This run uses the ASAP7 PDK with modified .lib files. The gates' delay, capacitance and power values were changed, so the results differ from those of the original ASAP7. The other PDK files (.lef, .gds, wire RC) are unchanged.

--- src/rtl/core_pkg.sv ---
// core_pkg: shared FSM state, default parameters and width helper for imem_boot_ctrl
//   DEF_DEPTH   default instruction-memory depth in 32-bit words
//   DEF_TIMEOUT default number of cycles to wait for a source word
//   LEN_W       width of load length and word counter
//   addr_w()    word-address width for a given depth
package core_pkg;
  localparam int DEF_DEPTH = 256;
  localparam int DEF_TIMEOUT = 64;
  localparam int LEN_W = 9;
  typedef enum logic [1:0] {IDLE, FETCH, RUN, ERR} boot_state_t;
  function automatic int addr_w(input int depth);
    return (depth > 1) ? $clog2(depth) : 1;
  endfunction
endpackage

--- src/rtl/boot_timeout.sv ---
// boot_timeout: counts consecutive cycles spent waiting for a source word
//   clk       rising-edge clock
//   nrst      asynchronous active-low reset
//   i_clear   synchronous clear (outside FETCH or on an accepted word)
//   i_en      count this cycle as a waiting cycle
//   o_expired this is the TIMEOUT-th consecutive waiting cycle
module boot_timeout
  import core_pkg::*;
#(
  parameter int TIMEOUT = DEF_TIMEOUT
) (
  input  logic clk,
  input  logic nrst,
  input  logic i_clear,
  input  logic i_en,
  output logic o_expired
);
  localparam int CW = $clog2(TIMEOUT + 1);
  logic [CW-1:0] r_cnt;
  always_ff @(posedge clk or negedge nrst) begin
    if (!nrst) begin
      r_cnt <= '0;
    end else if (i_clear) begin
      r_cnt <= '0;
    end else if (i_en) begin
      r_cnt <= r_cnt + CW'(1);
    end
  end
  // r_cnt holds completed waiting cycles, so the current one is the last allowed
  assign o_expired = i_en && (r_cnt == CW'(TIMEOUT - 1));
endmodule

--- src/rtl/imem_boot_ctrl.sv ---
// imem_boot_ctrl: copies a boot image from an external word source into instruction memory
//   clk, nrst                       clock, asynchronous active-low reset
//   load_req, load_len              (re)load pulse and number of words to load
//   exIns_valid, exIns_in           source word valid and data
//   exIns_ren, exIns_addr           source read request and byte address
//   core_pc                         core fetch byte address, used in RUN only
//   imem_we, imem_addr, imem_wdata  instruction-memory write/fetch port
//   core_hold, done, err, word_cnt  status
module imem_boot_ctrl
  import core_pkg::*;
#(
  parameter int          DEPTH   = DEF_DEPTH,
  parameter logic [31:0] BASE    = 32'h0000_0000,
  parameter int          TIMEOUT = DEF_TIMEOUT
) (
  input  logic                       clk,
  input  logic                       nrst,
  input  logic                       load_req,
  input  logic [LEN_W-1:0]           load_len,
  input  logic                       exIns_valid,
  input  logic [31:0]                exIns_in,
  output logic                       exIns_ren,
  output logic [31:0]                exIns_addr,
  input  logic [31:0]                core_pc,
  output logic                       imem_we,
  output logic [addr_w(DEPTH)-1:0]   imem_addr,
  output logic [31:0]                imem_wdata,
  output logic                       core_hold,
  output logic                       done,
  output logic                       err,
  output logic [LEN_W-1:0]           word_cnt
);
  localparam int AW = addr_w(DEPTH);
  localparam logic [LEN_W-1:0] MAX_LEN = LEN_W'((DEPTH > 511) ? 511 : DEPTH);
  boot_state_t r_state, w_state_nxt;
  logic [LEN_W-1:0] r_word_cnt, r_len, w_cnt_nxt, w_len_nxt, w_load_len, w_cnt_inc;
  logic w_fetch, w_start, w_acc, w_expired, w_unused_pc;
  assign w_fetch    = r_state == FETCH;
  // a load request is ignored while a load is in flight
  assign w_start    = load_req && !w_fetch;
  assign w_acc      = w_fetch && exIns_valid;
  assign w_load_len = (load_len > MAX_LEN) ? MAX_LEN : load_len;
  assign w_cnt_inc  = r_word_cnt + LEN_W'(1);
  boot_timeout #(.TIMEOUT(TIMEOUT)) u_timeout (
    .clk       (clk),
    .nrst      (nrst),
    .i_clear   (!w_fetch || exIns_valid),
    .i_en      (w_fetch && !exIns_valid),
    .o_expired (w_expired)
  );
  always_ff @(posedge clk or negedge nrst) begin
    if (!nrst) begin
      r_state    <= IDLE;
      r_word_cnt <= '0;
      r_len      <= '0;
    end else begin
      r_state    <= w_state_nxt;
      r_word_cnt <= w_cnt_nxt;
      r_len      <= w_len_nxt;
    end
  end
  always_comb begin
    w_state_nxt = r_state;
    w_cnt_nxt   = r_word_cnt;
    w_len_nxt   = r_len;
    if (w_start) begin
      w_cnt_nxt   = '0;
      w_len_nxt   = w_load_len;
      w_state_nxt = (w_load_len == '0) ? RUN : FETCH;
    end else if (w_acc) begin
      w_cnt_nxt   = w_cnt_inc;
      w_state_nxt = (w_cnt_inc == r_len) ? RUN : FETCH;
    end else if (w_expired) begin
      w_state_nxt = ERR;
    end
  end
  assign exIns_ren  = w_fetch;
  assign exIns_addr = BASE + (32'(r_word_cnt) << 2);
  // the write happens in the same cycle the source presents the word
  assign imem_we    = w_acc;
  assign imem_wdata = w_acc ? exIns_in : '0;
  assign imem_addr  = (r_state == RUN) ? core_pc[AW+1:2] : AW'(r_word_cnt);
  assign core_hold  = r_state != RUN;
  assign done       = r_state == RUN;
  assign err        = r_state == ERR;
  assign word_cnt   = r_word_cnt;
  assign w_unused_pc = ^{core_pc[31:AW+2], core_pc[1:0]};
endmodule

--- config.mk ---
export PLATFORM = asap7
export DESIGN_NAME = imem_boot_ctrl
export DESIGN_NICKNAME = d
export VERILOG_FILES = /design/src/rtl/core_pkg.sv /design/src/rtl/boot_timeout.sv /design/src/rtl/imem_boot_ctrl.sv
export SDC_FILE = /design/constraint.sdc
export NUM_CORES = 1
export LEC_CHECK = 0
export ABC_CLOCK_PERIOD_IN_PS = 595
export BUFFER_PORTS_ARGS = -buffer_cell BUFx4_ASAP7_75t_R
export CAP_MARGIN = 20
export CORE_ASPECT_RATIO = 0.8
export CORE_MARGIN = 1
export CORE_UTILIZATION = 45
export CORNER = WC
export CTS_BUF_LIST = BUFx2_ASAP7_75t_R
export CTS_CLUSTER_DIAMETER = 25
export DETAILED_ROUTE_END_ITERATION = 8
export PLACE_DENSITY = 0.84
export SLEW_MARGIN = 40
export SYNTH_ARGS = -nofsm -noshare
export SYNTH_HDL_FRONTEND = slang
export SYNTH_SLANG_ARGS = --single-unit
export WC_NLDM_LIB_FILES = /design/modified/asap7sc7p5t_AO_RVT_SS_nldm_211120.lib /design/modified/asap7sc7p5t_INVBUF_RVT_SS_nldm_220122.lib /design/modified/asap7sc7p5t_OA_RVT_SS_nldm_211120.lib /design/modified/asap7sc7p5t_SIMPLE_RVT_SS_nldm_211120.lib /design/modified/asap7sc7p5t_SEQ_RVT_SS_nldm_220123.lib
--- constraint.sdc ---
# times in ps, capacitances in fF
create_clock -name clk -period 595 [get_ports clk]
set_input_delay 119 -clock clk [delete_from_list [all_inputs] [get_ports clk]]
set_output_delay 119 -clock clk [all_outputs]
set_load 2 [all_outputs]
--- asap7_excerpts/config.mk ---
# From asap7/config.mk (excerpt)
# The design's config.mk overrides what is set with ?=.
export DONT_USE_CELLS          = *x1p*_ASAP7* *xp*_ASAP7*
export DONT_USE_CELLS          += SDF* ICG*
export IO_PLACER_H             ?= M4
export IO_PLACER_V             ?= M5
export PLACE_DENSITY ?= 0.60
export MIN_ROUTING_LAYER       ?= M2
export MIN_CLK_ROUTING_LAYER   ?= M4
export MAX_ROUTING_LAYER       ?= M7
--- asap7_excerpts/tech.lef ---
# From asap7/lef/asap7_tech_1x_201209.lef (excerpt)
LAYER M2
  TYPE ROUTING ;
  DIRECTION HORIZONTAL ;
  WIDTH 0.018 ;
  PITCH 0.045 0.036 ;
END M2
LAYER M3
  TYPE ROUTING ;
  DIRECTION VERTICAL ;
  PITCH 0.036 ;
  WIDTH 0.018 ;
END M3
LAYER M4
  TYPE ROUTING ;
  DIRECTION HORIZONTAL ;
  PITCH 0.048 ;
  WIDTH 0.024 ;
END M4
LAYER M5
  TYPE ROUTING ;
  DIRECTION VERTICAL ;
  PITCH 0.048 ;
  WIDTH 0.024 ;
END M5
LAYER M6
  TYPE ROUTING ;
  DIRECTION HORIZONTAL ;
  PITCH 0.064 ;
  WIDTH 0.032 ;
END M6
LAYER M7
  TYPE ROUTING ;
  DIRECTION VERTICAL ;
  PITCH 0.064 ;
  WIDTH 0.032 ;
  TYPE ROUTING ;
  DIRECTION VERTICAL ;
END M7
# From asap7/lef/asap7sc7p5t_28_R_1x_220121a.lef (excerpt)
SITE asap7sc7p5t
  CLASS CORE ;
  SIZE 0.054 BY 0.270 ;
END asap7sc7p5t
--- asap7_excerpts/setRC.tcl ---
# From asap7/setRC.tcl (excerpt)
# kohm/um and fF/um, for estimates until the routed wires are extracted.
set_layer_rc -layer M2 -resistance 4.62311E-02 -capacitance 1.84542E-01
set_layer_rc -layer M3 -resistance 3.63251E-02 -capacitance 1.53955E-01
set_layer_rc -layer M4 -resistance 2.03083E-02 -capacitance 1.89434E-01
set_layer_rc -layer M5 -resistance 1.93005E-02 -capacitance 1.71593E-01
set_layer_rc -layer M6 -resistance 1.18619E-02 -capacitance 1.76146E-01
set_layer_rc -layer M7 -resistance 1.25311E-02 -capacitance 1.47030E-01
set_wire_rc -signal -resistance 3.23151E-02 -capacitance 1.73323E-01
set_wire_rc -clock -resistance 5.13971E-02 -capacitance 1.44549E-01
--- asap7_excerpts/modified/cells.lib ---
/* modified .lib (not the original values) */
/* An excerpt, not the whole library; the values are the modified ones that the flow read. It holds,
   for a selection of cell families, the type with the most instances after synthesis (run 1). Some
   cells of the worst setup path after layout (run 1) are included. Some of that path's arcs have
   their delay table, with only the index points near the path's slews and loads. Further tables are
   examples, with their first few index points only. Units and nominal conditions, the same in each
   file, are given once. Other cells, attributes and tables are omitted. */
/* /design/modified/asap7sc7p5t_AO_RVT_SS_nldm_211120.lib (modified) */
library (asap7sc7p5t_AO_RVT_SS_nldm_211120) {
  delay_model : table_lookup;
  capacitive_load_unit (1,ff);
  leakage_power_unit : "1pW";
  time_unit : "1ps";
  voltage_unit : "1V";
  nom_voltage : 0.63;
  lu_table_template (delay_template_7x7_x1) {
    variable_1 : input_net_transition;
    variable_2 : total_output_net_capacitance;
  }
  cell (AO21x1_ASAP7_75t_R) {
    area : 0.08748;
    leakage_power () {
      value : 1850.86;
    }
    pin (Y) {
      direction : output;
      function : "(A1 * A2) + (B)";
      timing () {
        related_pin : "A1";
        timing_sense : positive_unate;
        timing_type : combinational;
        cell_rise (delay_template_7x7_x1) {
          index_1 ("5, 10, 20");
          index_2 ("0.72, 1.44, 2.88");
          values ( \
            "16.926, 20.5277, 27.1635", \
            "17.7921, 21.396, 28.0308", \
            "19.4674, 23.0477, 29.6848" \
          );
        }
      }
    }
    pin (A1) {
      direction : input;
      capacitance : 0.540231;
      rise_capacitance : 0.540231;
      fall_capacitance : 0.532413;
    }
    pin (A2) {
      direction : input;
      capacitance : 0.554665;
      rise_capacitance : 0.554415;
      fall_capacitance : 0.554665;
    }
    pin (B) {
      direction : input;
      capacitance : 0.555598;
      rise_capacitance : 0.551608;
      fall_capacitance : 0.555598;
    }
  }
}
/* /design/modified/asap7sc7p5t_INVBUF_RVT_SS_nldm_220122.lib (modified) */
library (asap7sc7p5t_INVBUF_RVT_SS_nldm_211120) {
  lu_table_template (delay_template_7x7_x1) {
    variable_1 : input_net_transition;
    variable_2 : total_output_net_capacitance;
  }
  power_lut_template (power_template_7x7_x1) {
    variable_1 : input_transition_time;
    variable_2 : total_output_net_capacitance;
  }
  cell (BUFx2_ASAP7_75t_R) {
    area : 0.0729;
    leakage_power () {
      value : 1810.46;
    }
    pin (Y) {
      direction : output;
      function : "A";
      internal_power () {
        related_pin : "A";
        rise_power (power_template_7x7_x1) {
          index_1 ("5, 10, 20");
          index_2 ("1.44, 2.88, 5.76");
          values ( \
            "0.0794217, 0.0830392, 0.0858702", \
            "0.0783238, 0.08182, 0.0846812", \
            "0.0759081, 0.0788707, 0.0818914" \
          );
        }
      }
    }
    pin (A) {
      direction : input;
      capacitance : 0.704035;
      rise_capacitance : 0.704035;
      fall_capacitance : 0.703861;
    }
  }
  cell (BUFx4_ASAP7_75t_R) {
    area : 0.10206;
    pin (Y) {
      direction : output;
      function : "A";
      timing () {
        related_pin : "A";
        timing_sense : positive_unate;
        timing_type : combinational;
        cell_rise (delay_template_7x7_x1) {
          index_1 ("10, 20");
          index_2 ("2.88, 5.76, 11.52");
          values ( \
            "27.842, 32.5759, 40.7172", \
            "30.7136, 35.4364, 43.568" \
          );
        }
      }
    }
    pin (A) {
      direction : input;
      capacitance : 0.710825;
      rise_capacitance : 0.710825;
      fall_capacitance : 0.709783;
    }
  }
  cell (INVx1_ASAP7_75t_R) {
    area : 0.04374;
    leakage_power () {
      value : 869.804;
    }
    pin (Y) {
      direction : output;
      function : "!A";
      timing () {
        related_pin : "A";
        timing_sense : negative_unate;
        timing_type : combinational;
        cell_rise (delay_template_7x7_x1) {
          index_1 ("20, 40");
          index_2 ("5.76, 11.52, 23.04");
          values ( \
            "30.5302, 54.0708, 101.194", \
            "35.422, 58.8911, 105.843" \
          );
        }
        cell_fall (delay_template_7x7_x1) {
          index_1 ("20, 40, 80, 160");
          index_2 ("2.88, 5.76, 11.52");
          values ( \
            "15.5256, 24.4604, 42.2637", \
            "20.4315, 29.3584, 47.1221", \
            "28.1778, 39.2602, 57.1896", \
            "38.4591, 54.1902, 76.6688" \
          );
        }
      }
    }
    pin (A) {
      direction : input;
      capacitance : 0.752396;
      rise_capacitance : 0.752396;
      fall_capacitance : 0.751546;
    }
  }
}
/* /design/modified/asap7sc7p5t_OA_RVT_SS_nldm_211120.lib (modified) */
library (asap7sc7p5t_OA_RVT_SS_nldm_211120) {
  lu_table_template (delay_template_7x7_x1) {
    variable_1 : input_net_transition;
    variable_2 : total_output_net_capacitance;
  }
  cell (OAI21x1_ASAP7_75t_R) {
    area : 0.11664;
    leakage_power () {
      value : 1260.08;
    }
    pin (Y) {
      direction : output;
      function : "(!A1 * !A2) + (!B)";
      timing () {
        related_pin : "A1";
        timing_sense : negative_unate;
        timing_type : combinational;
        cell_rise (delay_template_7x7_x1) {
          index_1 ("5, 10, 20");
          index_2 ("0.72, 1.44");
          values ( \
            "13.752, 18.0074", \
            "15.0358, 19.271", \
            "17.789, 22.0348" \
          );
        }
      }
    }
    pin (A1) {
      direction : input;
      capacitance : 1.4601;
      rise_capacitance : 1.4601;
      fall_capacitance : 1.44624;
    }
    pin (A2) {
      direction : input;
      capacitance : 1.2416;
      rise_capacitance : 1.2416;
      fall_capacitance : 1.23895;
    }
    pin (B) {
      direction : input;
      capacitance : 1.65794;
      rise_capacitance : 1.65663;
      fall_capacitance : 1.65794;
    }
  }
}
/* /design/modified/asap7sc7p5t_SIMPLE_RVT_SS_nldm_211120.lib (modified) */
library (asap7sc7p5t_SIMPLE_RVT_SS_nldm_211120) {
  lu_table_template (delay_template_7x7_x1) {
    variable_1 : input_net_transition;
    variable_2 : total_output_net_capacitance;
  }
  power_lut_template (power_template_7x7_x1) {
    variable_1 : input_transition_time;
    variable_2 : total_output_net_capacitance;
  }
  cell (AND2x2_ASAP7_75t_R) {
    area : 0.08748;
    leakage_power () {
      value : 2145.54;
    }
    pin (Y) {
      direction : output;
      function : "(A * B)";
      timing () {
        related_pin : "B";
        timing_sense : positive_unate;
        timing_type : combinational;
        cell_rise (delay_template_7x7_x1) {
          index_1 ("20, 40, 80, 160");
          index_2 ("1.44, 2.88");
          values ( \
            "25.6327, 30.0525", \
            "30.5405, 34.9424", \
            "37.7275, 42.2593", \
            "47.6082, 52.3232" \
          );
        }
      }
      internal_power () {
        related_pin : "B";
        rise_power (power_template_7x7_x1) {
          index_1 ("5, 10");
          index_2 ("1.44, 2.88");
          values ( \
            "0.119409, 0.124612", \
            "0.117949, 0.122807" \
          );
        }
      }
    }
    pin (A) {
      direction : input;
      capacitance : 0.528045;
      rise_capacitance : 0.528045;
      fall_capacitance : 0.515842;
    }
    pin (B) {
      direction : input;
      capacitance : 0.578658;
      rise_capacitance : 0.578068;
      fall_capacitance : 0.578658;
    }
  }
  cell (NAND2x1_ASAP7_75t_R) {
    area : 0.08748;
    leakage_power () {
      value : 836.318;
    }
    pin (Y) {
      direction : output;
      function : "(!A) + (!B)";
      timing () {
        related_pin : "A";
        timing_sense : negative_unate;
        timing_type : combinational;
        cell_rise (delay_template_7x7_x1) {
          index_1 ("5, 10");
          index_2 ("0.72, 1.44");
          values ( \
            "12.5298, 16.5029", \
            "13.9062, 17.9133" \
          );
        }
      }
    }
    pin (A) {
      direction : input;
      capacitance : 0.998891;
      rise_capacitance : 0.998891;
      fall_capacitance : 0.963814;
    }
    pin (B) {
      direction : input;
      capacitance : 0.9984;
      rise_capacitance : 0.9983;
      fall_capacitance : 0.9984;
    }
  }
  cell (NOR2x1_ASAP7_75t_R) {
    area : 0.08748;
    leakage_power () {
      value : 1041.45;
    }
    pin (Y) {
      direction : output;
      function : "(!A * !B)";
      timing () {
        related_pin : "A";
        timing_sense : negative_unate;
        timing_type : combinational;
        cell_rise (delay_template_7x7_x1) {
          index_1 ("5, 10");
          index_2 ("0.72, 1.44, 2.88");
          values ( \
            "15.3392, 20.4543, 30.5729", \
            "17.1345, 22.2875, 32.4477" \
          );
        }
      }
    }
    pin (A) {
      direction : input;
      capacitance : 1.44792;
      rise_capacitance : 1.40616;
      fall_capacitance : 1.44792;
    }
    pin (B) {
      direction : input;
      capacitance : 1.47171;
      rise_capacitance : 1.47171;
      fall_capacitance : 1.46905;
    }
  }
  cell (OR3x1_ASAP7_75t_R) {
    area : 0.08748;
    leakage_power () {
      value : 865.253;
    }
    pin (Y) {
      direction : output;
      function : "(A) + (B) + (C)";
      timing () {
        related_pin : "A";
        timing_sense : positive_unate;
        timing_type : combinational;
        cell_fall (delay_template_7x7_x1) {
          index_1 ("40, 80");
          index_2 ("1.44, 2.88, 5.76");
          values ( \
            "61.8577, 72.1468, 89.826", \
            "73.1206, 83.6427, 101.513" \
          );
        }
      }
    }
    pin (A) {
      direction : input;
      capacitance : 0.713933;
      rise_capacitance : 0.713933;
      fall_capacitance : 0.712971;
    }
    pin (B) {
      direction : input;
      capacitance : 0.664174;
      rise_capacitance : 0.655602;
      fall_capacitance : 0.664174;
    }
    pin (C) {
      direction : input;
      capacitance : 0.664851;
      rise_capacitance : 0.653237;
      fall_capacitance : 0.664851;
    }
  }
  cell (TIEHIx1_ASAP7_75t_R) {
    area : 0.04374;
    leakage_power () {
      value : 1.41065;
    }
    pin (H) {
      direction : output;
      function : "1";
    }
  }
  cell (XNOR2x2_ASAP7_75t_R) {
    area : 0.16038;
    leakage_power () {
      value : 3935.95;
    }
    pin (Y) {
      direction : output;
      function : "(A * B) + (!A * !B)";
      timing () {
        related_pin : "A";
        timing_sense : positive_unate;
        timing_type : combinational;
        when : "B";
        cell_rise (delay_template_7x7_x1) {
          index_1 ("5, 10");
          index_2 ("1.44, 2.88");
          values ( \
            "33.5149, 39.7001", \
            "34.9058, 41.0932" \
          );
        }
      }
    }
    pin (A) {
      direction : input;
      capacitance : 0.911213;
      rise_capacitance : 0.910391;
      fall_capacitance : 0.911213;
    }
    pin (B) {
      direction : input;
      capacitance : 0.867379;
      rise_capacitance : 0.867379;
      fall_capacitance : 0.781384;
    }
  }
}
/* /design/modified/asap7sc7p5t_SEQ_RVT_SS_nldm_220123.lib (modified) */
library (asap7sc7p5t_SEQ_RVT_SS_nldm_220123) {
  lu_table_template (delay_template_7x7) {
    variable_1 : input_net_transition;
    variable_2 : total_output_net_capacitance;
  }
  power_lut_template (passive_power_template_7x1) {
    variable_1 : input_transition_time;
  }
  cell (DFFASRHQNx1_ASAP7_75t_R) {
    area : 0.37908;
    leakage_power () {
      value : 2803.07;
    }
    pin (QN) {
      direction : output;
      function : "IQN";
      timing () {
        related_pin : "CLK";
        timing_sense : non_unate;
        timing_type : rising_edge;
        cell_rise (delay_template_7x7) {
          index_1 ("20, 40, 80");
          index_2 ("2.88, 5.76");
          values ( \
            "98.5008, 119.922", \
            "105.143, 126.572", \
            "115.609, 137.038" \
          );
        }
      }
    }
    pin (CLK) {
      direction : input;
      capacitance : 0.520778;
      rise_capacitance : 0.520778;
      fall_capacitance : 0.520075;
      internal_power () {
        when : "(!D * !RESETN * !SETN * !QN)";
        rise_power (passive_power_template_7x1) {
          index_1 ("5, 10");
          values ( \
            "0.116747, 0.115883" \
          );
        }
      }
    }
    pin (D) {
      direction : input;
      capacitance : 0.633373;
      rise_capacitance : 0.633373;
      fall_capacitance : 0.626032;
    }
    pin (RESETN) {
      direction : input;
      capacitance : 0.84483;
      rise_capacitance : 0.84483;
      fall_capacitance : 0.841279;
    }
    pin (SETN) {
      direction : input;
      capacitance : 1.23169;
      rise_capacitance : 1.23169;
      fall_capacitance : 1.23108;
    }
    ff (IQN,IQNN) {
      clear : "!SETN";
      clocked_on : "CLK";
      next_state : "!D";
      preset : "!RESETN";
    }
  }
}
Results with the modified .lib:
# == Word level (Yosys, flattened, before mapping) ==
# Cells that the tools add are included.
# word_totals
regBits,27
input_bits,77
out_inout_bits,86
word_cells,36
# classes
addsub,2
n_lt_le_gt_ge,1
n_eq_ne,6
mux,12
n_reduce_logical,11
# ops
op,count
32-bit 2-to-1 mux,1
9-bit 2-to-1 mux,3
7-bit 2-to-1 mux,2
2-bit 2-to-1 mux,5
"9-bit by 1-bit adder with 9-bit output, second input constant",1
9-bit == test,1
"9-bit > comparator, second input constant",1
9-bit logical NOT,1
8-bit 2-to-1 mux,1
"7-bit by 1-bit adder with 7-bit output, second input constant",1
"7-bit by 6-bit == test with 1-bit output, second input constant",1
"2-bit == test, second input constant",2
1-bit logical AND,4
2-bit nonzero test,2
3-bit nonzero test,1
"2-bit by 1-bit == test with 1-bit output, second input constant",1
1-bit logical NOT,2
"2-bit != test, second input constant",1
1-bit logical OR,1

# == Logic depth before layout (Yosys ltp) ==
# Gate-level depths: netlist (run 1).
# logic_depth
depth_word,6
mapped_depth,7
ltp_nobuf,6

# == Hierarchy ==
# A second synthesis (run 1) with hierarchy kept.
# unflattened
hier_cells,281
hier_area_um2,32.747
# by_module_without_submodules
mod,n_inst,cells_each,area_each_um2,seq_area_each_um2
imem_boot_ctrl,1,233,26.361,7.582
boot_timeout,1,48,6.386,2.654

# == Worst setup path after synthesis (run 1) ==
# Ideal clock, no wire load.
# synth_timing
path_kind,flip-flop to flip-flop
startpoint,"reg r_word_cnt[0], in the netlist word_cnt[0]"
endpoint,reg r_state[1]
t_arrival_ps,468.4
required_time_ps,560.2
path_slack_ps,91.8
path_stages_with_launch,7
n_path_buf,1
period_less_slack_ps,503.2
path_cell_list,DFFASRHQNx1 OR4x1 BUFx3 OR3x1 XNOR2x1 OR5x2 NAND2x1
# synth_via
elab_chain_len,5
# synth_lines
item,line,source
start: declaration,imem_boot_ctrl.sv:36,"logic [LEN_W-1:0] r_word_cnt, r_len, w_cnt_nxt, w_len_nxt, w_load_len, w_cnt_inc;"
start signal: assignment,imem_boot_ctrl.sv:58,r_word_cnt <= w_cnt_nxt;
9-bit by 1-bit adder with 9-bit output,imem_boot_ctrl.sv:43,assign w_cnt_inc = r_word_cnt + LEN_W'(1);
9-bit == test,imem_boot_ctrl.sv:72,w_state_nxt = (w_cnt_inc == r_len) ? RUN : FETCH;
2-bit 2-to-1 mux,imem_boot_ctrl.sv:72,
2-bit 2-to-1 mux,imem_boot_ctrl.sv:70,end else if (w_acc) begin
2-bit 2-to-1 mux,imem_boot_ctrl.sv:66,if (w_start) begin
end signal: assignment,imem_boot_ctrl.sv:57,r_state <= w_state_nxt;
end: declaration,imem_boot_ctrl.sv:35,"boot_state_t r_state, w_state_nxt;"
# Every way passes these cells.
# A chain may end at the register's enable or synchronous reset.

# == Worst setup path after layout (run 1) ==
# layout_timing
startpoint,reg r_state[1]
endpoint,out imem_wdata[19]
# layout_via
elab_chain_len,3
# layout_lines
item,line,source
2-bit by 1-bit == test with 1-bit output,imem_boot_ctrl.sv:38,assign w_fetch = r_state == FETCH;
1-bit logical AND,imem_boot_ctrl.sv:41,assign w_acc = w_fetch && exIns_valid;
32-bit 2-to-1 mux,imem_boot_ctrl.sv:81,assign imem_wdata = w_acc ? exIns_in : '0;
end: declaration,imem_boot_ctrl.sv:27,"output logic [31:0] imem_wdata,"
# Every way passes these cells.

# == Use of the excerpt's cells after synthesis (run 1) ==
# synth_cell_usage
cell,count,area_um2
AND2x2,41,3.587
BUFx2,41,2.989
DFFASRHQNx1,27,10.235
INVx1,25,1.094
AO21x1,20,1.750
OR3x1,16,1.400
OAI21x1,12,1.400
NAND2x1,9,0.787
XNOR2x2,7,1.123
NOR2x1,4,0.350
TIEHIx1,1,0.044
other types (17),55,6.211
all cells,258,30.968

# == Worst setup path after layout (run 1), arc by arc ==
# Extracted parasitics: loads include the wires, and delays are computed at the effective capacitance, not at the whole load.
# layout_launch
path_kind,flip-flop to output port
launch_clk_at_ps,64.3
# layout_path_arcs
cell,arc,edge_in_out,input_wire_delay_ps,input_transition_ps,fanout,load_fF,cell_delay_ps,out_arrival_ps
DFFASRHQNx1,CLK -> QN,rise -> rise,0.0,61.8,3,2.95,111.3,175.6
INVx1,A -> Y,rise -> fall,0.1,61.1,11,8.66,43.2,218.9
OR3x1,A -> Y,fall -> fall,0.3,63.6,2,1.83,71.2,290.5
INVx1,A -> Y,fall -> rise,0.2,35.8,11,9.28,48.1,338.8
BUFx6f,A -> Y,rise -> rise,1.2,91.6,33,22.19,51.0,390.9
AND2x2,B -> Y,rise -> rise,3.3,51.5,1,1.22,31.9,426.2
BUFx4,A -> Y,rise -> rise,0.2,13.9,1,2.31,28.0,454.3
# layout_path_end
t_arrival_ps,454.6
required_time_ps,476.0
path_slack_ps,21.4

Results with the modified .lib:
==> results of run 1 <==
## layer usage
layer | vias up | track usage (%) | wire length, um
M1 | 1023 | - | -
M6 | 0 | 0 | 0
M4 | 101 | 4.02 | 104
M2 | 1282 | 19.4 | 256
M3 | 230 | 15.2 | 304
M7 | - | 0 | 0
M5 | 2 | 4.74 | 83
## metrics by stage
stage,hold WS (ps),power [uW]
floorplan,82.1,157
global placement,85.2,192
detailed placement,85.9,195
CTS,52.5,212
global route,50.1,222
finish,52.1,211
## logic make-up (layout without fill, tap and decap cells)
kind of cell | Yosys count | in the layout
AND/OR/NAND/NOR | 101 | 101
buffers and inverters | 68 | 150
AO/OA/AOI/OAI | 44 | 44
flip-flops | 27 | 27
XOR/XNOR | 16 | 16
other | 2 | 50
## synth_stat cells (2+ instances only)
master	count	area (um2)
XNOR2x2	7	1.12
NOR2x1	4	0.350
OR4x1	5	0.510
OA21x2	5	0.510
AND3x1	15	1.31
DFFASRHQNx1	27	10.2
OR5x1	2	0.233
OR2x2	4	0.350
OAI21x1	12	1.40
AO21x1	20	1.75
BUFx2	41	2.99
XNOR2x1	2	0.350
AND2x2	41	3.59
XOR2x2	7	1.12
NAND2x1	9	0.787
OR5x2	2	0.262
OA211x2	3	0.350
AO32x1	3	0.350
OR3x1	16	1.40
INVx1	25	1.09
## report_power, final
| part | internal [uW] | switching [uW] | leakage, uW | total, uW |
|---|---|---|---|---|
| clock | 3.12 | 13.9 | 0.00362 | 17.0 |
| combinational | 68.1 | 79.3 | 0.523 | 148 |
| sequential | 28.4 | 17.7 | 0.0388 | 46.1 |
| total | 99.6 | 111 | 0.565 | 211 |
## worst reg2reg max path, stage by stage, from the launching register on
cell	delay (ps)
DFFASRHQNx1	142
OR5x2	122
XNOR2x1	43
OR4x1	78
OR5x2	89
NAND2x1	21
## what timing repair did
item	4_1_cts	5_1_grt
setup endpoints to repair	0	32
setup buffers	0	1
gates resized for setup	0	0
## sequential cells by signal, indices dropped and copies added, names as in the netlist
name	count
r_state	2
r_len	9
word_cnt	9
u_timeout.r_cnt	7
## worst paths after layout
| path | end | cells after the start | slack [ps] |
|---|---|---|---|
| max in group asynchronous | word_cnt[1]$_DFFE_PN0P_ | 1 | 511 |
| worst min register to register | r_len[1]$_DFFE_PN0P_ | 1 | 84 |
| worst max-delay path | imem_wdata[19] | 6 | 21 |
| worst min-delay path | u_timeout.r_cnt[3]$_DFF_PN0_ | 1 | 52 |
| worst max register to register | r_state[1]$_DFFE_PN0P_ | 5 | 82 |
| min in group clk | word_cnt[2]$_DFFE_PN0P_ | 2 | 75 |
## cell type report
type                            count  area (um2)  area share, %
Clock buffer                        4       0.292          0.663
Sequential cell                    27        10.2           23.3
Tap cell                           54        1.57           3.58
Timing Repair Buffer              121        12.2           27.9
Multi-Input combinational cell    161        16.3           37.1
Tie cell                           50        2.19           4.98
Inverter                           25        1.09           2.49
==> impl_metrics.py, run 1 <==
metrics = {
    "synth": {
        "yosysSeqAreaShare_pct": 33.1,
        "yosys.area_share.simple_pct": 29.6,
        "ys_warn_count": 1,
        "synthAdderAreaFrac_pct": 0,
        "synth-main-ff-cell": "DFFASRHQNx1",
        "synth_async_sr_flop_share_pct": 100,
        "ys_seq_elements": 27,
        "synthXorXnorAreaFrac_pct": 8.38,
        "synth_compound_area_share_pct": 14.7,
        "syn_area_per_cell_um2": 0.120,
        "syn_inst": 258,
        "synth_area_um2": 31.0,
        "synth_comb_area_leader": "simple AND/OR/NAND/NOR gates",
        "synth_cell_types": 28,
    },
    "die": {
        "initial_core_util_pct": 46.0,
        "rows": 27,
        "io_pins": 163,
        "die_y_um": 9.42,
        "core_area_um2": 67.3,
        "die_area_um2": 106,
        "die_x_um": 11.3,
    },
    "clock_tree": {
        "htreeDepth": 1,
        "ctsLongestPathBuffers": 2,
        "ctsRootBufferMaster": "BUFx2",
        "tritoncts": "built",
        "ctsHoldBuffers": 0,
        "clock_sinks": 27,
        "cts_buffers": 3,
        "clock_latency_ps": 65,
        "clkTransAtPathRegs_ps": 62,
    },
    "sta": {
        "tightest_slew_ps": 175,
        "fin_crit_ps": 574,
        "hold_viol": 0,
        "fmax_mhz": 1740,
        "setup_viol": 0,
        "final_max_slew_viol_count": 0,
        "skew_ps": 8.70,
        "slew_headroom_pct": 45.5,
        "fin_ws_ps": 21.4,
        "fin_setup_tns_ps": 0,
        "timing.final.crit_share_pct": 96.4,
        "rsz0062_at_grt": "false",
    },
    "grt": {
        "grt_max_degree": 34,
        "grt_usage_pct": 8.76,
        "grt_pass1_vias": 2535,
        "overflow": 0,
        "grt_pass1_wl_um": 1200,
    },
    "routing": {
        "dr.first_iter.drc_count": 31,
        "ant_nets": 0,
        "dr.pass1.iters": 3,
        "vias": 2638,
        "drt-vias-per-instance": 5.97,
        "routed_wl_um": 748,
        "drcViolationCount": 0,
        "wl_per_cell_um": 1.69,
    },
    "place": {
        "dp.cells": 437,
        "place.gp.congestion": 0.512,
        "port_buffers": 115,
        "placed_area_um2": 43.6,
        "dp_hpwl_um": 647,
        "pre_cts_ws_ps": 85.0,
    },
    "cells_and_area": {
        "fin_nets": 466,
        "fill_cells": 383,
        "area_growth_pct": 41.9,
        "fin_area_um2": 44.0,
        "insertedDiodeCount": 0,
        "utilization_pct": 65.3,
        "final_common_cell": "BUFx4",
        "final_cell_mix": "BUFx4, AND2x2, DFFASRHQNx1, TIEHIx1, INVx1",
        "fin_cells": 442,
        "drive_above_1_share_pct": 50.3,
    },
    "pwr": {
        "p_leak_uw": 0.565,
        "powerDensity_nw_per_um2": 4800,
        "max-vdd-ir-drop_mv": 1.93,
    },
    "job": {
        "max_cap_viol_count": 0,
    },
    "setup_path": {
        "crit_path_start": "r_state[1]$_DFFE_PN0P_",
        "crit_fanout": 33,
        "required_ps": 476,
        "reg2reg_from": "word_cnt[0]$_DFFE_PN0P_",
        "cpPeakStageDelay_ps": 111,
        "cp_top_family": "buffers and inverters",
        "worst-path-buf-inv": 4,
        "crit_top_cell": "INVx1",
        "critPathKind": "reg2out",
        "cp_cell_sequence": "INVx1 -> OR3x1 -> INVx1 -> BUFx6f -> AND2x2 -> BUFx4",
        "worstPathArrival_ps": 455,
        "cp-end-kind": "output pin",
        "slowest_stage": "DFFASRHQNx1",
        "cp-start-kind": "register",
    },
    "run_status": {
        "status": "complete, no violations",
    },
    "worst_hold_path": {
        "hold_class": "in2async",
    },
}
No activity file was read; power rests on OpenSTA's default activity.
==> inputs of run 2 (changes only) <==
- ABC_CLOCK_PERIOD_IN_PS: 595 -> 570
- CORE_UTILIZATION: 45 -> 44
- CTS_BUF_LIST: BUFx2_ASAP7_75t_R -> unset
- PLACE_DENSITY: 0.84 -> 0.82
- clock period: 595 -> 570 ps (I/O delays scaled with it)
Results with the modified .lib:
==> run 2 against run 1 <==
Total power is 4.8% higher. Final cell count is 0.23% higher. Critical path depth is the same.
==> impl_metrics.py, run 2 (synthesized netlist as in run 1, its figures left out) <==
metrics = {
    "run_status": {
        "status": "complete, no violations",
    },
    "sta": {
        "fin_crit_ps": 550,
        "rsz0062_at_grt": "false",
        "slew_headroom_pct": 44.4,
        "setup_viol": 0,
        "fin_ws_ps": 20.5,
        "tightest_slew_ps": 178,
        "final_max_slew_viol_count": 0,
        "fmax_mhz": 1820,
        "timing.final.crit_share_pct": 96.4,
        "hold_viol": 0,
        "skew_ps": 7.12,
        "fin_setup_tns_ps": 0,
    },
    "die": {
        "die_y_um": 9.50,
        "rows": 27,
        "io_pins": 163,
        "die_area_um2": 108,
        "initial_core_util_pct": 45.5,
        "core_area_um2": 68.1,
        "die_x_um": 11.4,
    },
    "setup_path": {
        "crit_path_start": "r_state[1]$_DFFE_PN0P_",
        "required_ps": 456,
        "ff2ff_setup_slack_ps": 51,
        "cp-end-kind": "output pin",
        "cp-start-kind": "register",
        "critPathKind": "reg2out",
        "worstPathArrival_ps": 436,
        "reg2reg_from": "word_cnt[0]$_DFFE_PN0P_",
        "crit_fanout": 23,
    },
    "grt": {
        "grt_max_degree": 28,
        "overflow": 0,
        "grt_usage_pct": 8.54,
        "grt_pass1_wl_um": 1180,
        "grt_pass1_vias": 2577,
    },
    "clock_tree": {
        "ctsRootBufferMaster": "BUFx2",
        "clock_sinks": 27,
        "cts_buffers": 3,
        "tritoncts": "built",
        "clkTransAtPathRegs_ps": 60,
        "post-cts-setup-buffer-count": 0,
        "ctsHoldBuffers": 0,
        "ctsLongestPathBuffers": 2,
        "clock_latency_ps": 64,
        "cts_resized": 0,
        "htreeDepth": 1,
    },
    "place": {
        "pre_cts_ws_ps": 61.5,
        "place.gp.congestion": 0.525,
        "port_buffers": 115,
        "dp_hpwl_um": 659,
        "dp.cells": 439,
    },
    "cells_and_area": {
        "final_common_cell": "BUFx4",
        "final_cell_mix": "BUFx4, AND2x2, DFFASRHQNx1, TIEHIx1, INVx1",
        "utilization_pct": 64.7,
        "insertedDiodeCount": 0,
        "area_growth_pct": 42.2,
        "drive_above_1_share_pct": 50.4,
        "fin_cells": 443,
        "fin_nets": 467,
    },
    "routing": {
        "routed_wl_um": 756,
        "wl_per_cell_um": 1.71,
        "ant_nets": 0,
        "dr.first_iter.drc_count": 64,
        "dr.pass1.iters": 4,
        "drt-vias-per-instance": 6.06,
        "drcViolationCount": 0,
        "vias": 2684,
    },
    "job": {
        "max_cap_viol_count": 0,
    },
    "worst_hold_path": {
        "hold_class": "in2async",
    },
    "pwr": {
        "power.total_uw": 221,
        "max-vdd-ir-drop_mv": 2.29,
        "p_leak_uw": 0.567,
        "powerDensity_nw_per_um2": 5020,
    },
}
-- run 2: cell types whose count changed in the layout (fill, tap and decap cells not counted) --
cell   delta
BUFx2     +1
-- run 2: final cells by class --
type / instances / area [um2]
Clock buffer: 4 / 0.292
Timing Repair Buffer: 122 / 12.3
Tap cell: 54 / 1.57
Fill cell: 420 / 24.1
Sequential cell: 27 / 10.2
Tie cell: 50 / 2.19
Inverter: 25 / 1.09
Multi-Input combinational cell: 161 / 16.3
-- run 2: power breakdown --
part | leakage [uW] | total (uW) | internal, uW | switching, uW
sequential | 0.0388 | 49.0 | 29.7 | 19.3
combinational | 0.524 | 154 | 71.4 | 82.4
clock | 0.00362 | 17.8 | 3.26 | 14.6
-- run 2: worst paths after layout --
path / endpoint / cells after the start
setup / recovery: imem_wdata[20] / 6
hold / removal: r_len[1]$_DFFE_PN0P_ / 1
setup reg to reg: r_state[1]$_DFFE_PN0P_ / 5
hold reg to reg: r_len[4]$_DFFE_PN0P_ / 1
max in group asynchronous: word_cnt[0]$_DFFE_PN0P_ / 1
min in group clk: word_cnt[2]$_DFFE_PN0P_ / 2
-- run 2: stage by stage --
step / hold WS, ps / cell area, um2
3_3_place_gp: 85.2 / 43.7
4_1_cts: 47.4 / 44.0
3_5_place_dp: 85.9 / 43.7
6_report: 47.1 / 44.0
2_1_floorplan: 82.1 / 33.1
5_1_grt: 46.7 / 44.0
-- run 2: worst max-delay path, stage by stage (launching register included) --
cell         delay [ps]
DFFASRHQNx1         127
INVx1                22
OR3x1                60
INVx1                51
BUFx6f               47
AND2x2               30
BUFx4                28
-- run 2: routing by layer --
layer / share of wire, % / vias up / GRT usage, % / routed length [um]
M1: - / 1027 / - / -
M2: 34 / 1332 / 18.7 / 259
M3: 42 / 231 / 15.9 / 318
M4: 14 / 94 / 3.70 / 107
M5: 9.3 / 0 / 3.69 / 70
M6: 0 / 0 / 0 / 0
M7: 0 / - / 0 / 0
==> inputs of run 3 (changes only) <==
- REMOVE_ABC_BUFFERS: unset -> 1
- TNS_END_PERCENT: unset -> 10
Results with the modified .lib:
==> run 3 against run 2 <==
Sequential power fell by 2%. Sequential share of layout area barely moved. Combinational power hardly changed. Via count is 1.9% higher. Clock power hardly changed. Critical path type unchanged. Largest cell class unchanged. Largest power group unchanged. Highest routed layer unchanged.
==> impl_metrics.py, run 3 (synthesized netlist as in run 1, its figures left out) <==
metrics = {
    "setup_path": {
        "cp_cell_sequence": "INVx1 -> OR3x1 -> INVx1 -> BUFx3 -> AND2x2 -> BUFx4",
        "worstPathArrival_ps": 428,
        "reg2reg_from": "word_cnt[0]$_DFFE_PN0P_",
        "worst-path-buf-inv": 4,
        "crit_fanout": 43,
        "crit_path_start": "r_state[1]$_DFFE_PN0P_",
        "required_ps": 456,
        "cpPeakStageDelay_ps": 125,
        "critPathKind": "reg2out",
        "cp_top_family": "buffers and inverters",
        "slowest_stage": "DFFASRHQNx1",
        "cp-end-kind": "output pin",
        "ff2ff_path_depth": 5,
        "ff2ff_setup_slack_ps": 37,
        "cp-start-kind": "register",
        "crit_top_cell": "INVx1",
        "r2r-end": "r_state[1]$_DFFE_PN0P_",
    },
    "sta": {
        "fin_setup_tns_ps": 0,
        "hold_viol": 0,
        "setup_viol": 0,
        "rsz0062_at_grt": "false",
        "tightest_slew_ps": 175,
        "final_max_slew_viol_count": 0,
        "fin_crit_ps": 542,
        "timing.hold.ws_ps": 45.9,
        "fmax_mhz": 1840,
        "fin_ws_ps": 27.8,
        "skew_ps": 9.11,
        "timing.final.crit_share_pct": 95.1,
        "slew_headroom_pct": 45.2,
    },
    "cells_and_area": {
        "fin_nets": 467,
        "drive_above_1_share_pct": 50.4,
        "insertedDiodeCount": 0,
        "final_cell_mix": "BUFx4, AND2x2, DFFASRHQNx1, TIEHIx1, INVx1",
        "fill_cells": 403,
        "area_growth_pct": 42.0,
        "final_common_cell": "BUFx4",
    },
    "run_status": {
        "status": "complete, no violations",
    },
    "clock_tree": {
        "htreeDepth": 1,
        "clkTransAtPathRegs_ps": 63,
        "clock_latency_ps": 65,
        "cts_resized": 0,
        "clock_sinks": 27,
        "tritoncts": "built",
        "ctsHoldBuffers": 0,
        "ctsRootBufferMaster": "BUFx2",
        "post-cts-setup-buffer-count": 0,
        "ctsLongestPathBuffers": 2,
        "cts_buffers": 3,
    },
    "pwr": {
        "powerDensity_nw_per_um2": 5030,
        "max-vdd-ir-drop_mv": 2.15,
        "p_leak_uw": 0.565,
    },
    "place": {
        "port_buffers": 115,
        "pre_cts_ws_ps": 44.8,
        "dp_hpwl_um": 646,
        "place.gp.congestion": 0.522,
    },
    "die": {
        "die_y_um": 9.50,
        "initial_core_util_pct": 45.5,
        "die_area_um2": 108,
        "core_area_um2": 68.1,
        "die_x_um": 11.4,
        "io_pins": 163,
        "rows": 27,
    },
    "job": {
        "max_cap_viol_count": 0,
    },
    "routing": {
        "dr.first_iter.drc_count": 29,
        "routed_wl_um": 760,
        "drcViolationCount": 0,
        "drt-vias-per-instance": 6.17,
        "ant_nets": 0,
        "wl_per_cell_um": 1.72,
        "vias": 2734,
        "dr.pass1.iters": 4,
    },
    "grt": {
        "grt_max_degree": 44,
        "grt_usage_pct": 8.46,
        "grt_pass1_wl_um": 1180,
        "grt_pass1_vias": 2535,
        "overflow": 0,
    },
    "worst_hold_path": {
        "hold_class": "in2async",
    },
}
## run 3: cell types whose count changed in the layout (fill, tap and decap cells not counted)
cell    before  now
BUFx6f       1    0
BUFx3        0    1
## run 3: how the worst max path moves through the flow
stage               cells after the start                      to  slack, ps
finish                                  6          imem_wdata[26]         28
global route                            6          imem_wdata[28]         12
CTS                                     6           imem_wdata[1]         31
detailed placement                      5  r_state[1]$_DFFE_PN0P_         45
global placement                        5  r_state[1]$_DFFE_PN0P_         47
floorplan                               3           imem_wdata[0]          9
## run 3: routing by layer
metal  up-vias  wire, um  track usage [%]
M1        1025         -                -
M2        1385       260             18.3
M3         231       326             15.7
M4          93       100             4.04
M5           0        73             3.45
M6           0         0                0
M7           -         0                0
## run 3: area by class of cell
type | instances | area (um2) | area share (%)
flip-flops and latches | 27 | 10.2 | 23.3
well taps | 54 | 1.57 | 3.58
inverters | 25 | 1.09 | 2.49
repair buffers | 122 | 12.3 | 27.9
multi-input cells | 161 | 16.3 | 37.1
clock buffers | 4 | 0.292 | 0.663
tie cells | 50 | 2.19 | 4.97
## run 3: where the power goes
part	leakage (uW)	internal [uW]	switching [uW]	total, uW
clock network	0.00362	3.26	14.5	17.8
registers	0.0388	29.7	18.5	48.2
logic	0.522	71.4	83.3	155
## run 3: stage by stage
step,util (%),instance area (um2),instances,power [uW]
after detailed placement,64.1,43.7,439,204
final,64.6,44.0,443,221
after global placement,64.1,43.7,439,202
after global routing,64.6,44.0,443,231
after CTS,64.6,44.0,443,222
after floorplan,-,29.8,263,156
